==> src/rtl/lsu_pkg.sv <==
// ============================================================================
// Module  : lsu_pkg
// Purpose : Shared definitions for the load/store unit. Holds the funct3
//           codes, the FSM state encoding, the load lane-select/extend and
//           store merge helpers, and the request error check.
// Revision: 1.0  initial release
// ============================================================================
`default_nettype none

package lsu_pkg;

  localparam logic [2:0] F3_B  = 3'b000;
  localparam logic [2:0] F3_H  = 3'b001;
  localparam logic [2:0] F3_W  = 3'b010;
  localparam logic [2:0] F3_BU = 3'b100;
  localparam logic [2:0] F3_HU = 3'b101;

  typedef enum logic [1:0] {
    ST_IDLE = 2'd0,
    ST_RD   = 2'd1,
    ST_WR   = 2'd2,
    ST_RESP = 2'd3
  } lsu_state_e;

  // Select the addressed byte or half of a memory word and extend it to 32 bits.
  function automatic logic [31:0] load_extend(input logic [31:0] word,
                                              input logic [2:0]  f3,
                                              input logic [1:0]  lane);
    logic [31:0] shifted;
    logic [7:0]  b;
    logic [15:0] h;
    shifted = word >> {lane, 3'b000};
    b       = shifted[7:0];
    h       = lane[1] ? word[31:16] : word[15:0];
    case (f3)
      F3_B:    load_extend = {{24{b[7]}}, b};
      F3_H:    load_extend = {{16{h[15]}}, h};
      F3_BU:   load_extend = {24'h0, b};
      F3_HU:   load_extend = {16'h0, h};
      default: load_extend = word;
    endcase
  endfunction

  // Replace the addressed byte or half of a memory word with store data.
  function automatic logic [31:0] store_merge(input logic [31:0] word,
                                              input logic [31:0] wdata,
                                              input logic [2:0]  f3,
                                              input logic [1:0]  lane);
    logic [31:0] res;
    res = word;
    if (f3 == F3_B) begin
      case (lane)
        2'd0:    res[7:0]   = wdata[7:0];
        2'd1:    res[15:8]  = wdata[7:0];
        2'd2:    res[23:16] = wdata[7:0];
        default: res[31:24] = wdata[7:0];
      endcase
    end else if (f3 == F3_H) begin
      if (lane[1]) res[31:16] = wdata[15:0];
      else         res[15:0]  = wdata[15:0];
    end else begin
      res = wdata;
    end
    store_merge = res;
  endfunction

  // Illegal funct3 or (when alignment checking is on) a misaligned address.
  function automatic logic req_error(input logic [2:0] f3,
                                     input logic       write,
                                     input logic [1:0] addr_lo,
                                     input logic       check_align);
    logic illegal;
    logic misaligned;
    illegal    = (f3 == 3'b011) || (f3 == 3'b110) || (f3 == 3'b111) ||
                 (write && (f3 != F3_B) && (f3 != F3_H) && (f3 != F3_W));
    misaligned = check_align &&
                 ((((f3 == F3_H) || (f3 == F3_HU)) && addr_lo[0]) ||
                  ((f3 == F3_W) && (addr_lo != 2'b00)));
    req_error  = illegal || misaligned;
  endfunction

endpackage

`default_nettype wire

==> src/rtl/lsu_align.sv <==
// ============================================================================
// Module  : lsu_align
// Purpose : Combinational data path of the load/store unit: extracts and
//           extends load data, and merges sub-word store data into the word
//           read back from memory.
// Revision: 1.0  initial release
// ============================================================================
`default_nettype none

module lsu_align
  import lsu_pkg::*;
(
  input  logic [31:0] word_i,
  input  logic [31:0] wdata_i,
  input  logic [2:0]  f3_i,
  input  logic [1:0]  lane_i,
  output logic [31:0] load_o,
  output logic [31:0] merge_o
);

  assign load_o  = load_extend(word_i, f3_i, lane_i);
  assign merge_o = store_merge(word_i, wdata_i, f3_i, lane_i);

endmodule

`default_nettype wire

==> src/rtl/load_store_unit.sv <==
// ============================================================================
// Module  : load_store_unit
// Purpose : Bridges CPU load/store requests onto a word-wide data memory.
//           Sub-word stores use a read-modify-write; bad requests are
//           answered with an error and never reach memory.
// Revision: 1.0  initial release
// ============================================================================
`default_nettype none

module load_store_unit
  import lsu_pkg::*;
#(
  parameter int ADDR_W      = 32,
  parameter bit CHECK_ALIGN = 1'b1
) (
  input  logic              clk,
  input  logic              rst_n,
  input  logic              req_valid,
  input  logic              req_write,
  input  logic [2:0]        req_funct3,
  input  logic [ADDR_W-1:0] req_addr,
  input  logic [31:0]       req_wdata,
  output logic              req_ready,
  output logic              resp_done,
  output logic              resp_err,
  output logic [31:0]       resp_rdata,
  output logic              mem_read,
  output logic              mem_write,
  output logic [31:0]       mem_addr,
  output logic [31:0]       mem_wdata,
  input  logic [31:0]       mem_rdata
);

  lsu_state_e        state_q;
  logic [ADDR_W-1:0] addr_q;
  logic [31:0]       wdata_q;
  logic [2:0]        f3_q;
  logic              wr_q;
  logic [31:0]       rdata_q;
  logic [31:0]       merge_q;
  logic              done_q;
  logic              err_q;

  logic [31:0]       load_d;
  logic [31:0]       merge_d;
  logic              req_err;

  assign req_err = req_error(req_funct3, req_write, req_addr[1:0], CHECK_ALIGN);

  lsu_align u_align (
    .word_i  (mem_rdata),
    .wdata_i (wdata_q),
    .f3_i    (f3_q),
    .lane_i  (addr_q[1:0]),
    .load_o  (load_d),
    .merge_o (merge_d)
  );

  // Request sequencing FSM: latch on accept, read, optional write, respond.
  always_ff @(posedge clk) begin
    if (!rst_n) begin
      state_q <= ST_IDLE;
      addr_q  <= '0;
      wdata_q <= '0;
      f3_q    <= '0;
      wr_q    <= 1'b0;
      rdata_q <= '0;
      merge_q <= '0;
      done_q  <= 1'b0;
      err_q   <= 1'b0;
    end else begin
      done_q <= 1'b0;
      case (state_q)
        ST_IDLE: begin
          if (req_valid) begin
            addr_q  <= req_addr;
            wdata_q <= req_wdata;
            f3_q    <= req_funct3;
            wr_q    <= req_write;
            if (req_err) begin
              // Bad requests skip memory entirely and answer next cycle.
              err_q   <= 1'b1;
              done_q  <= 1'b1;
              state_q <= ST_RESP;
            end else if (req_write && (req_funct3 == F3_W)) begin
              state_q <= ST_WR;
            end else begin
              state_q <= ST_RD;
            end
          end
        end
        ST_RD: begin
          if (wr_q) begin
            merge_q <= merge_d;
            state_q <= ST_WR;
          end else begin
            rdata_q <= load_d;
            done_q  <= 1'b1;
            state_q <= ST_RESP;
          end
        end
        ST_WR: begin
          done_q  <= 1'b1;
          state_q <= ST_RESP;
        end
        default: begin
          err_q   <= 1'b0;
          state_q <= ST_IDLE;
        end
      endcase
    end
  end

  // Memory strobes decode only from the state register.
  assign req_ready  = (state_q == ST_IDLE);
  assign mem_read   = (state_q == ST_RD);
  assign mem_write  = (state_q == ST_WR);
  assign mem_addr   = 32'({addr_q[ADDR_W-1:2], 2'b00});
  assign mem_wdata  = (f3_q == F3_W) ? wdata_q : merge_q;
  assign resp_done  = done_q;
  assign resp_err   = err_q;
  assign resp_rdata = rdata_q;

endmodule

`default_nettype wire

==> config.mk <==
export PLATFORM = ihp-sg13g2
export DESIGN_NAME = load_store_unit
export DESIGN_NICKNAME = d
export VERILOG_FILES = /design/src/rtl/lsu_pkg.sv /design/src/rtl/lsu_align.sv /design/src/rtl/load_store_unit.sv
export SDC_FILE = /design/constraint.sdc
export NUM_CORES = 1
export LEC_CHECK = 0
export ABC_AREA = 1
export ABC_CLOCK_PERIOD_IN_PS = 1200
export BUFFER_PORTS_ARGS = -buffer_cell sg13g2_buf_1
export CAP_MARGIN = 0
export CORE_MARGIN = 30
export CORE_UTILIZATION = 40
export DETAILED_ROUTE_END_ITERATION = 16
export PLACE_DENSITY = 0.68
export SLEW_MARGIN = 20
export SYNTH_ARGS = -nofsm -noshare
export SYNTH_HDL_FRONTEND = slang
export SYNTH_SLANG_ARGS = --single-unit
==> constraint.sdc <==
create_clock -name clk -period 1.2 [get_ports clk]
set_input_delay 0.24 -clock clk [delete_from_list [all_inputs] [get_ports clk]]
set_output_delay 0.24 -clock clk [all_outputs]
set_load 0.005 [all_outputs]
Word-level counts from Yosys, hierarchy flattened. Index checks and enable logic that the tools add are counted.

Memory bits (read-only): 0. Bits in latches: 0. Logic and storage cells: 76. Bits in writable memories: 0. Bits in registers: 136. Memories: 0.

Bitwise operators: 2. Eq/ne operators: 18. Magnitude comparators: 0. $add $sub $neg: 0. Reductions and logical operators: 23. Div/mod/pow operators: 0. Muxes and demuxes: 23. Shift operators: 1. Multipliers: 0.

Operators with widths (number): case mux 32 bit (4 select lines) (1); two-way mux 32 bit (3); two-way mux 16 bit (3); two-way mux 8 bit (4); >> shifter 32 x 5 -> 8 bit (1); == test 3 bit, second input constant (5); == test 3 x 2 -> 1 bit, second input constant (3); == test 3 x 1 -> 1 bit, second input constant (2); logical AND 1 bit (6); logical OR 1 bit (6); two-way mux 1 bit (6); two-way mux 2 bit (3); case mux 2 bit (3 select lines) (1); AND reduction 2 bit (3); == test 2 x 1 -> 1 bit, second input constant (2); == test 2 bit, second input constant (2); logical NOT 2 bit (2); logical NOT 3 bit (1); inequality test 3 x 1 -> 1 bit, second input constant (1); inequality test 3 x 2 -> 1 bit, second input constant (1); case mux 1 bit (3 select lines) (1); AND reduction 3 bit (1); nonzero test 3 bit (1); OR reduction 3 bit (1); other kinds (6) (7).

Longest topological paths before layout. Gate-level depths: netlist of run 1.

Depth in word-level cells: 9. Gate-level depth with buffers: 9.

Cells and area by module. Synthesis of run 1 repeated with hierarchy kept, for this count alone.

Cell total of the unflattened synthesis: 1164. Area, all modules: 16006.5 um2.

Modules (own cells, without submodules): load_store_unit (area an instance 12085.7 um2, seq. area each 6662.5 um2, instances 1, cells an instance 717); lsu_align (area an instance 3920.8 um2, seq. area each 0.0 um2, instances 1, cells an instance 447).

Worst setup path before layout of run 1. OpenSTA, ideal clock, no wires.

Path kind: reg-to-output. Start: register f3_q[1]. End: output port mem_wdata[10]. Path slack: 0.206 ns. Data arrival time: 0.754 ns. Cell stages (with the launch flop): 6. Path buffers: 3. Cell sequence: dfrbpq_1 > buf_16 > nand3_1 > buf_2 > buf_1 > o21ai_1.

Longest elaborated chain between the ends: 2.

Ends and longest elaborated chain: start, declared (RTL line load_store_unit.sv:37) `logic [2:0] f3_q;`; start signal, assigned (RTL line load_store_unit.sv:78) `f3_q <= req_funct3;`; == test 3 x 2 -> 1 bit (RTL line load_store_unit.sv:119) `assign mem_wdata = (f3_q == F3_W) ? wdata_q : merge_q;`; two-way mux 32 bit (RTL line load_store_unit.sv:119); end, declared (RTL line load_store_unit.sv:30) `output logic [31:0] mem_wdata,`.

Every way passes these cells.

Worst setup path in the final report of run 1.
Start: register f3_q[2]. End: output port mem_wdata[19].

The elaborated chain is that of the path after synthesis.

==> results.ini, run 1 <==
[clock_tree]
path_clk_slew_ns=0.03
htreeDepth=5
cts_tree=done
clk_latency_ns=0.38
cts_root_buffer=buf_8
cts_hold_buf=0
cts_buffers=49
clk_path_buf_depth=3
clkSinkCount=136

[pwr]
leakagePower_nw=1150
p_total_mw=15.5
p_switching_mw=3.58
switching_share=0.230
p_int_mw=12.0
pwr-share-clk=0.365
p_comb_frac=0.181
power_density_nw_per_um2=790
seqPwrFrac=0.454
ir_worst_vdd_v=0.0441

[floorplanning]
taps=0
io-pin-count=204
die_area_um2=64000
fp.dieH_um=253
initial_core_util=0.409
num_rows=50
fp.dieW_um=253
core-area_um2=36400

[sta]
setup_viol=32
drv_fanout=1
worstMarginPinSlew_ns=0.203
drv_slew=0
fin_crit_ns=1.45
timing.slew.headroom=0.919
fmax_ghz=0.690
hold_viol=0
worst_slack_ns=-0.250
hold_slack_ns=0.0696
post-route-period-util=1.21
rsz0062_at_grt=true
finClkSkew_ns=0.0171

[setup_path]
critPathKind=flop to primary output
crit_chain=inv_2 -> nand3_1 -> buf_4 -> buf_16 -> buf_8 -> o21ai_1 -> buf_2
worstPathRequired_ns=0.96
cp_max_fo=8
cp_slowest_stage_delay_ns=0.18
worst_path_max_delay_cell=dfrbpq_2
cp-start-kind=flop
arrival_ns=1.21
critPathCaptureType=primary output

[global_route]
grt_pass1_wl_mm=61.3
track_usage=0.0844
grt_antenna_before_repair=0
grt_max_degree=17
grt_pass1_vias=8624
overflow=0

[logic_synthesis]
post_synth.cell_area_avg_um2=13.4
synth-seq-cells=136
yosysWarningCount=1
ys_types=28
synth_cells=1108
syn_area_um2=14900
synth_seq_area_share=0.448

[min_path]
hold_class=primary input to flop

[layout]
final_util=0.541
mostFrequentLayoutCells=272 x buf_1, 199 x o21ai_1, 184 x nand2_1
n_antenna_cell=0
area_growth_pct=32.1
layout_commonest_cell=buf_1
nets=1652
drive_above_1_share=0.120

[routing]
wl_per_cell_um=26.8
vias=8475
first_pass_iters=5
route.detailed.drc=0
final_antenna_net_count=0
drtIter0Drc=477
finalWirelength_mm=41.6
vias_per_cell=5.45

[outcome]
violations=max-fanout violations, negative setup slack
status=complete, but fails checks

[placement]
dp_slack_ns=-0.0536
port_buffers=201
routabilityCongestion=0.577
hpwl_mm=34.4

[run]
maxCapViolCount=0

## cell families after synthesis
| family | Yosys count | share of synthesized area |
|---|---|---|
| buffers and inverters | 236 | 0.126 |
| AOI/OAI and AO/OA | 369 | 0.226 |
| other | 2 | 0.000975 |
| DFF | 136 | 0.448 |
| and+or+nand+nor | 365 | 0.200 |
## path summary, 6_finish.rpt
check / startpoint / endpoint / slack, ns / cells past startpoint
worst max-delay path: f3_q[2] / mem_wdata[19] / -0.25 / 7
worst min-delay path: req_addr[7] / addr_q[7] / 0.07 / 3
worst min register to register: addr_q[14] / addr_q[14] / 0.28 / 2
worst max register to register: f3_q[1] / merge_q[3] / 0.06 / 8
## cell type report
cell class	count	area (µm²)
Clock inverter	8	43.5
Sequential cell	136	6670
Multi-Input combinational cell	734	6380
Tie cell	138	1000
Fill cell	2167	16700
Inverter	120	686
Clock buffer	49	1500
Timing Repair Buffer	370	3380
## critical path: cells and delay by family, from the launching register on
kind / cells / cell delay, ns
buffers and inverters: 5 / 0.43
flip-flops: 1 / 0.18
AO/OA/AOI/OAI: 1 / 0.14
AND/OR/NAND/NOR: 1 / 0.08
## routing by layer
layer | routed length [µm] | GRT usage
Metal4 | 1570 | 0.00140
Metal2 | 19800 | 0.192
Metal5 | 79 | 0
Metal3 | 20200 | 0.149
## stage by stage
| stage | TNS, ns | instances | instance area (µm²) |
|---|---|---|---|
| floorplan | 0 | 1244 | 15900 |
| global placement | -0.0821 | 1486 | 17600 |
| detailed placement | -0.135 | 1486 | 17600 |
| CTS | -8.04 | 1550 | 19500 |
| global route | -9.52 | 1555 | 19700 |
| finish | -6.17 | 1555 | 19700 |
## Yosys cell counts
library cell  instances  area [µm²]
dfrbpq_1            136        6660
nor2b_2               1        12.7
buf_8                 9         212
nor3_1               18         163
inv_4                 3        32.7
tielo                 1        7.26
a21o_1                4        50.8
nand2_2              10         109
nor2_2                4        43.5
nor2b_1              20         181
nor2_1               40         290
a21oi_1             164        1490
inv_2                 5        36.3
and2_1                1        9.07
buf_4                14         203
o21ai_1             199        1810
inv_1               112         610
nand4_1               2        21.8
nand2b_1              1        9.07
nand3b_1             12         152
buf_2                35         318
nor3_2                1        16.3
buf_1                57         414
nand2_1             192        1390
a22oi_1               2        21.7
nand3_1              63         572
buf_16                1        45.4
tiehi                 1        7.26
## state kept, by name, indices dropped and copies added, names as in the netlist
register    count
resp_done       1
wdata_q        32
f3_q            3
resp_rdata     32
resp_err        1
wr_q            1
state_q         2
merge_q        32
addr_q         32
## power by group through the flow
stage	sequential (mW)	combinational, mW	clock, mW
2_1_floorplan	7.04	1.69	0
3_3_place_gp	7.09	2.54	0
3_5_place_dp	7.10	2.58	0
4_1_cts	7.06	2.73	5.74
5_1_grt	7.09	3.14	5.99
6_report	7.05	2.82	5.68
## timing repair
item / CTS / global route
gates cloned: 0 / 0
setup buffers: 7 / 7
resized for setup: 55 / 40
pin swaps: 8 / 10
endpoints found under the setup margin: 32 / 99
Note: power is estimated with default switching activity, not from simulation.
==> inputs of run 2 (changes only) <==
--- a/config.mk
+++ b/config.mk
@@ -12,8 +12,9 @@
 export CORE_MARGIN = 30
 export CORE_UTILIZATION = 40
 export DETAILED_ROUTE_END_ITERATION = 16
-export PLACE_DENSITY = 0.68
+export PLACE_DENSITY = 0.67
 export SLEW_MARGIN = 20
 export SYNTH_ARGS = -nofsm -noshare
 export SYNTH_HDL_FRONTEND = slang
+export SYNTH_HIERARCHICAL = 1
 export SYNTH_SLANG_ARGS = --single-unit
==> results.ini, run 2 <==
[outcome]
status=complete, but fails checks
violations=max-fanout violations, negative setup slack

[logic_synthesis]
syn_area_um2=16000  ; +7.5%
yosys-top-cells-count=191 x nand2_1, 172 x inv_1, 167 x o21ai_1, 136 x dfrbpq_1, 108 x nand3_1
yosysWarningCount=4  ; +3
yosys-mux-area-fraction=0  ; unchanged
synth_top_cell_by_area=dfrbpq_1
synth_most_common_cell=nand2_1
ys_types=27  ; -3.6%
synth_comb_area_leader=compound AO/OA/AOI/OAI gates
synth_top_area_share=0.416  ; -0.0313
yosys.area_share.xor_xnor=0  ; unchanged
synth-seq-cells=136  ; unchanged
synth_area_leaders=dfrbpq_1 42%, o21ai_1 9.5%, nand2_1 8.7%
synth_compound_area_frac=0.212  ; -0.0142
post_synth.cell_area_avg_um2=13.8  ; +2.3%
synthSimpleGateAreaFrac=0.200  ; +0.000653
synth_seq_area_share=0.416  ; -0.0313
synth_cells=1164  ; +5.1%
yosys_most_used_dff=dfrbpq_1

[placement]
routabilityCongestion=0.594  ; +2.9%
placed_cell_area_um2=18500  ; +5.1%
hpwl_mm=34.7  ; +0.64%
port_buffers=201  ; unchanged

[sta]
timing.slew.headroom=0.920  ; about the same
setup_viol=34  ; +6.3%
drv_slew=0  ; unchanged
fmax_ghz=0.686  ; -0.56%
hold_viol=0  ; unchanged
fin_crit_ns=1.46  ; +0.00816 ns
post-route-period-util=1.22  ; +0.00680
finClkSkew_ns=0.0144  ; -0.00267 ns
worst_slack_ns=-0.258  ; -0.00816 ns
worstMarginPinSlew_ns=0.201  ; -0.00223 ns
drv_fanout=1  ; unchanged
rsz0062_at_grt=true

[pwr]
p_comb_frac=0.215  ; +0.034
p_int_mw=12.3  ; +2.8%
leakagePower_nw=1270  ; +10%
power_density_nw_per_um2=769  ; -2.8%
switching_share=0.241  ; +0.0109
ir_worst_vdd_v=0.0192  ; -56%
pwr-share-clk=0.350  ; -0.015
p_switching_mw=3.91  ; +9.2%
seqPwrFrac=0.435  ; -0.019
p_total_mw=16.2  ; +4.3%

[setup_path]
cp-start-kind=flop
arrival_ns=1.22  ; about the same
crit_top_cell=buf_16
cp_max_fo=8  ; unchanged
worstPathRequired_ns=0.96  ; about the same
worst_path_max_delay_cell=dfrbpq_1
critPathKind=flop to primary output
cp_slowest_stage_delay_ns=0.18  ; about the same
critPathCaptureType=primary output
crit_chain=inv_2 -> nand3_1 -> buf_8 -> buf_16 -> buf_16 -> o21ai_1 -> buf_2

[routing]
final_antenna_net_count=0  ; unchanged
metal2_length_mm=20.2  ; +2.2%
first_pass_iters=5  ; unchanged
drtIter0Drc=551  ; +16%
dr_wl_metal3_mm=20.4  ; +0.94%
vias_per_cell=5.45  ; about the same
metal4_length_mm=1.76  ; +12%
wl_per_cell_um=26.1  ; -2.5%
finalWirelength_mm=42.4  ; +1.8%
vias=8850  ; +4.4%
route.detailed.drc=0  ; unchanged

[min_path]
hold_class=primary input to flop

[clock_tree]
clk_path_buf_depth=3  ; unchanged
clkSinkCount=136  ; unchanged
clk_latency_ns=0.38  ; about the same
cts_root_buffer=buf_8
htreeDepth=5  ; unchanged
cts_buffers=49  ; unchanged
cts_tree=done
path_clk_slew_ns=0.03  ; about the same

[global_route]
grt_max_degree=17  ; unchanged
grt_pass1_vias=8840  ; +2.5%
overflow=0  ; unchanged
grt_pass1_wl_mm=62.1  ; +1.4%
track_usage=0.0798  ; -0.00463
grt_antenna_before_repair=0  ; unchanged

[layout]
mostFrequentLayoutCells=258 x buf_1, 178 x nand2_1, 167 x o21ai_1
area_growth_pct=31.8
layout_commonest_cell=buf_1
fin_area_um2=21100  ; +7.2%
drive_above_1_share=0.214  ; +0.0934
nets=1721  ; +4.2%
n_antenna_cell=0  ; unchanged

[floorplanning]
die_area_um2=67600  ; +5.7%
initial_core_util=0.408  ; -0.00141
fp.dieH_um=260  ; +2.8%
core-area_um2=39200  ; +7.9%
fp.dieW_um=260  ; +2.8%
num_rows=52  ; +4.0%
taps=0  ; unchanged
io-pin-count=204  ; unchanged

[run]
maxCapViolCount=0  ; unchanged

-- run 2: worst max-delay path, delay by kind of cell (launching register included) --
family,cells,cell delay (ns)
buffers and inverters,5,0.44
flip-flops,1,0.18
AND/OR/NAND/NOR,1,0.12
AO/OA/AOI/OAI,1,0.11
-- run 2: what timing repair did --
item | 4_1_cts | 5_1_grt
resized for setup | 63 | 113
endpoints found under the setup margin | 44 | 92
hold buffers | 0 | 0
pin swaps | 7 | 55
setup buffers | 5 | 14
-- run 2: path summary, 6_finish.rpt --
kind | start | end | slack [ns] | cells after the start
worst max-delay path | f3_q[2] | mem_wdata[9] | -0.26 | 7
worst min-delay path | req_wdata[21] | wdata_q[21] | 0.07 | 3
worst min register to register | resp_rdata[2] | resp_rdata[2] | 0.28 | 2
worst max register to register | f3_q[1] | merge_q[5] | 0 | 13
-- run 2: power by group through the flow --
stage          combinational [mW]  sequential (mW)  clock, mW
3_5_place_dp                 2.97             7.11          0
2_1_floorplan                2.17             7.04          0
3_3_place_gp                 2.93             7.09          0
5_1_grt                      3.84             7.10       5.99
6_report                     3.49             7.05       5.67
4_1_cts                      3.10             7.06       5.74
-- run 2: final cells by class --
type / count / area (µm²)
Multi-Input combinational cell: 728 / 6910
Fill cell: 2295 / 18200
Timing Repair Buffer: 380 / 3840
Clock buffer: 49 / 1500
Inverter: 185 / 1130
Tie cell: 138 / 1000
Clock inverter: 8 / 43.5
Sequential cell: 136 / 6670
-- run 2: per-layer routing --
metal | up-vias | global-route usage | share of wire
Metal3 | 291 | 0.140 | 0.48
Metal4 | 5 | 0.00251 | 0.041
Metal1 | 4620 | - | -
Metal2 | 3934 | 0.181 | 0.48
Metal5 | - | 0 | 0.00087
-- run 2: logic make-up after synthesis --
family                 count (synthesis)
AND/OR/NAND/NOR                      391
flip-flops                           136
other                                  2
AO/OA/AOI/OAI                        337
buffers and inverters                298
-- run 2: stage by stage --
stage / std cells / hold WS, ns / setup WS [ns] / util / setup TNS [ns]
after floorplan: 1300 / 0.271 / 0.150 / - / 0
after global routing: 1624 / 0.0438 / -0.345 / 0.537 / -12.30
after detailed placement: 1549 / 0.279 / -0.0357 / 0.471 / -0.122
final: 1624 / 0.0668 / -0.258 / 0.537 / -6.86
after CTS: 1611 / 0.0384 / -0.282 / 0.518 / -8.10
after global placement: 1548 / 0.275 / -0.00147 / 0.471 / -0.00147
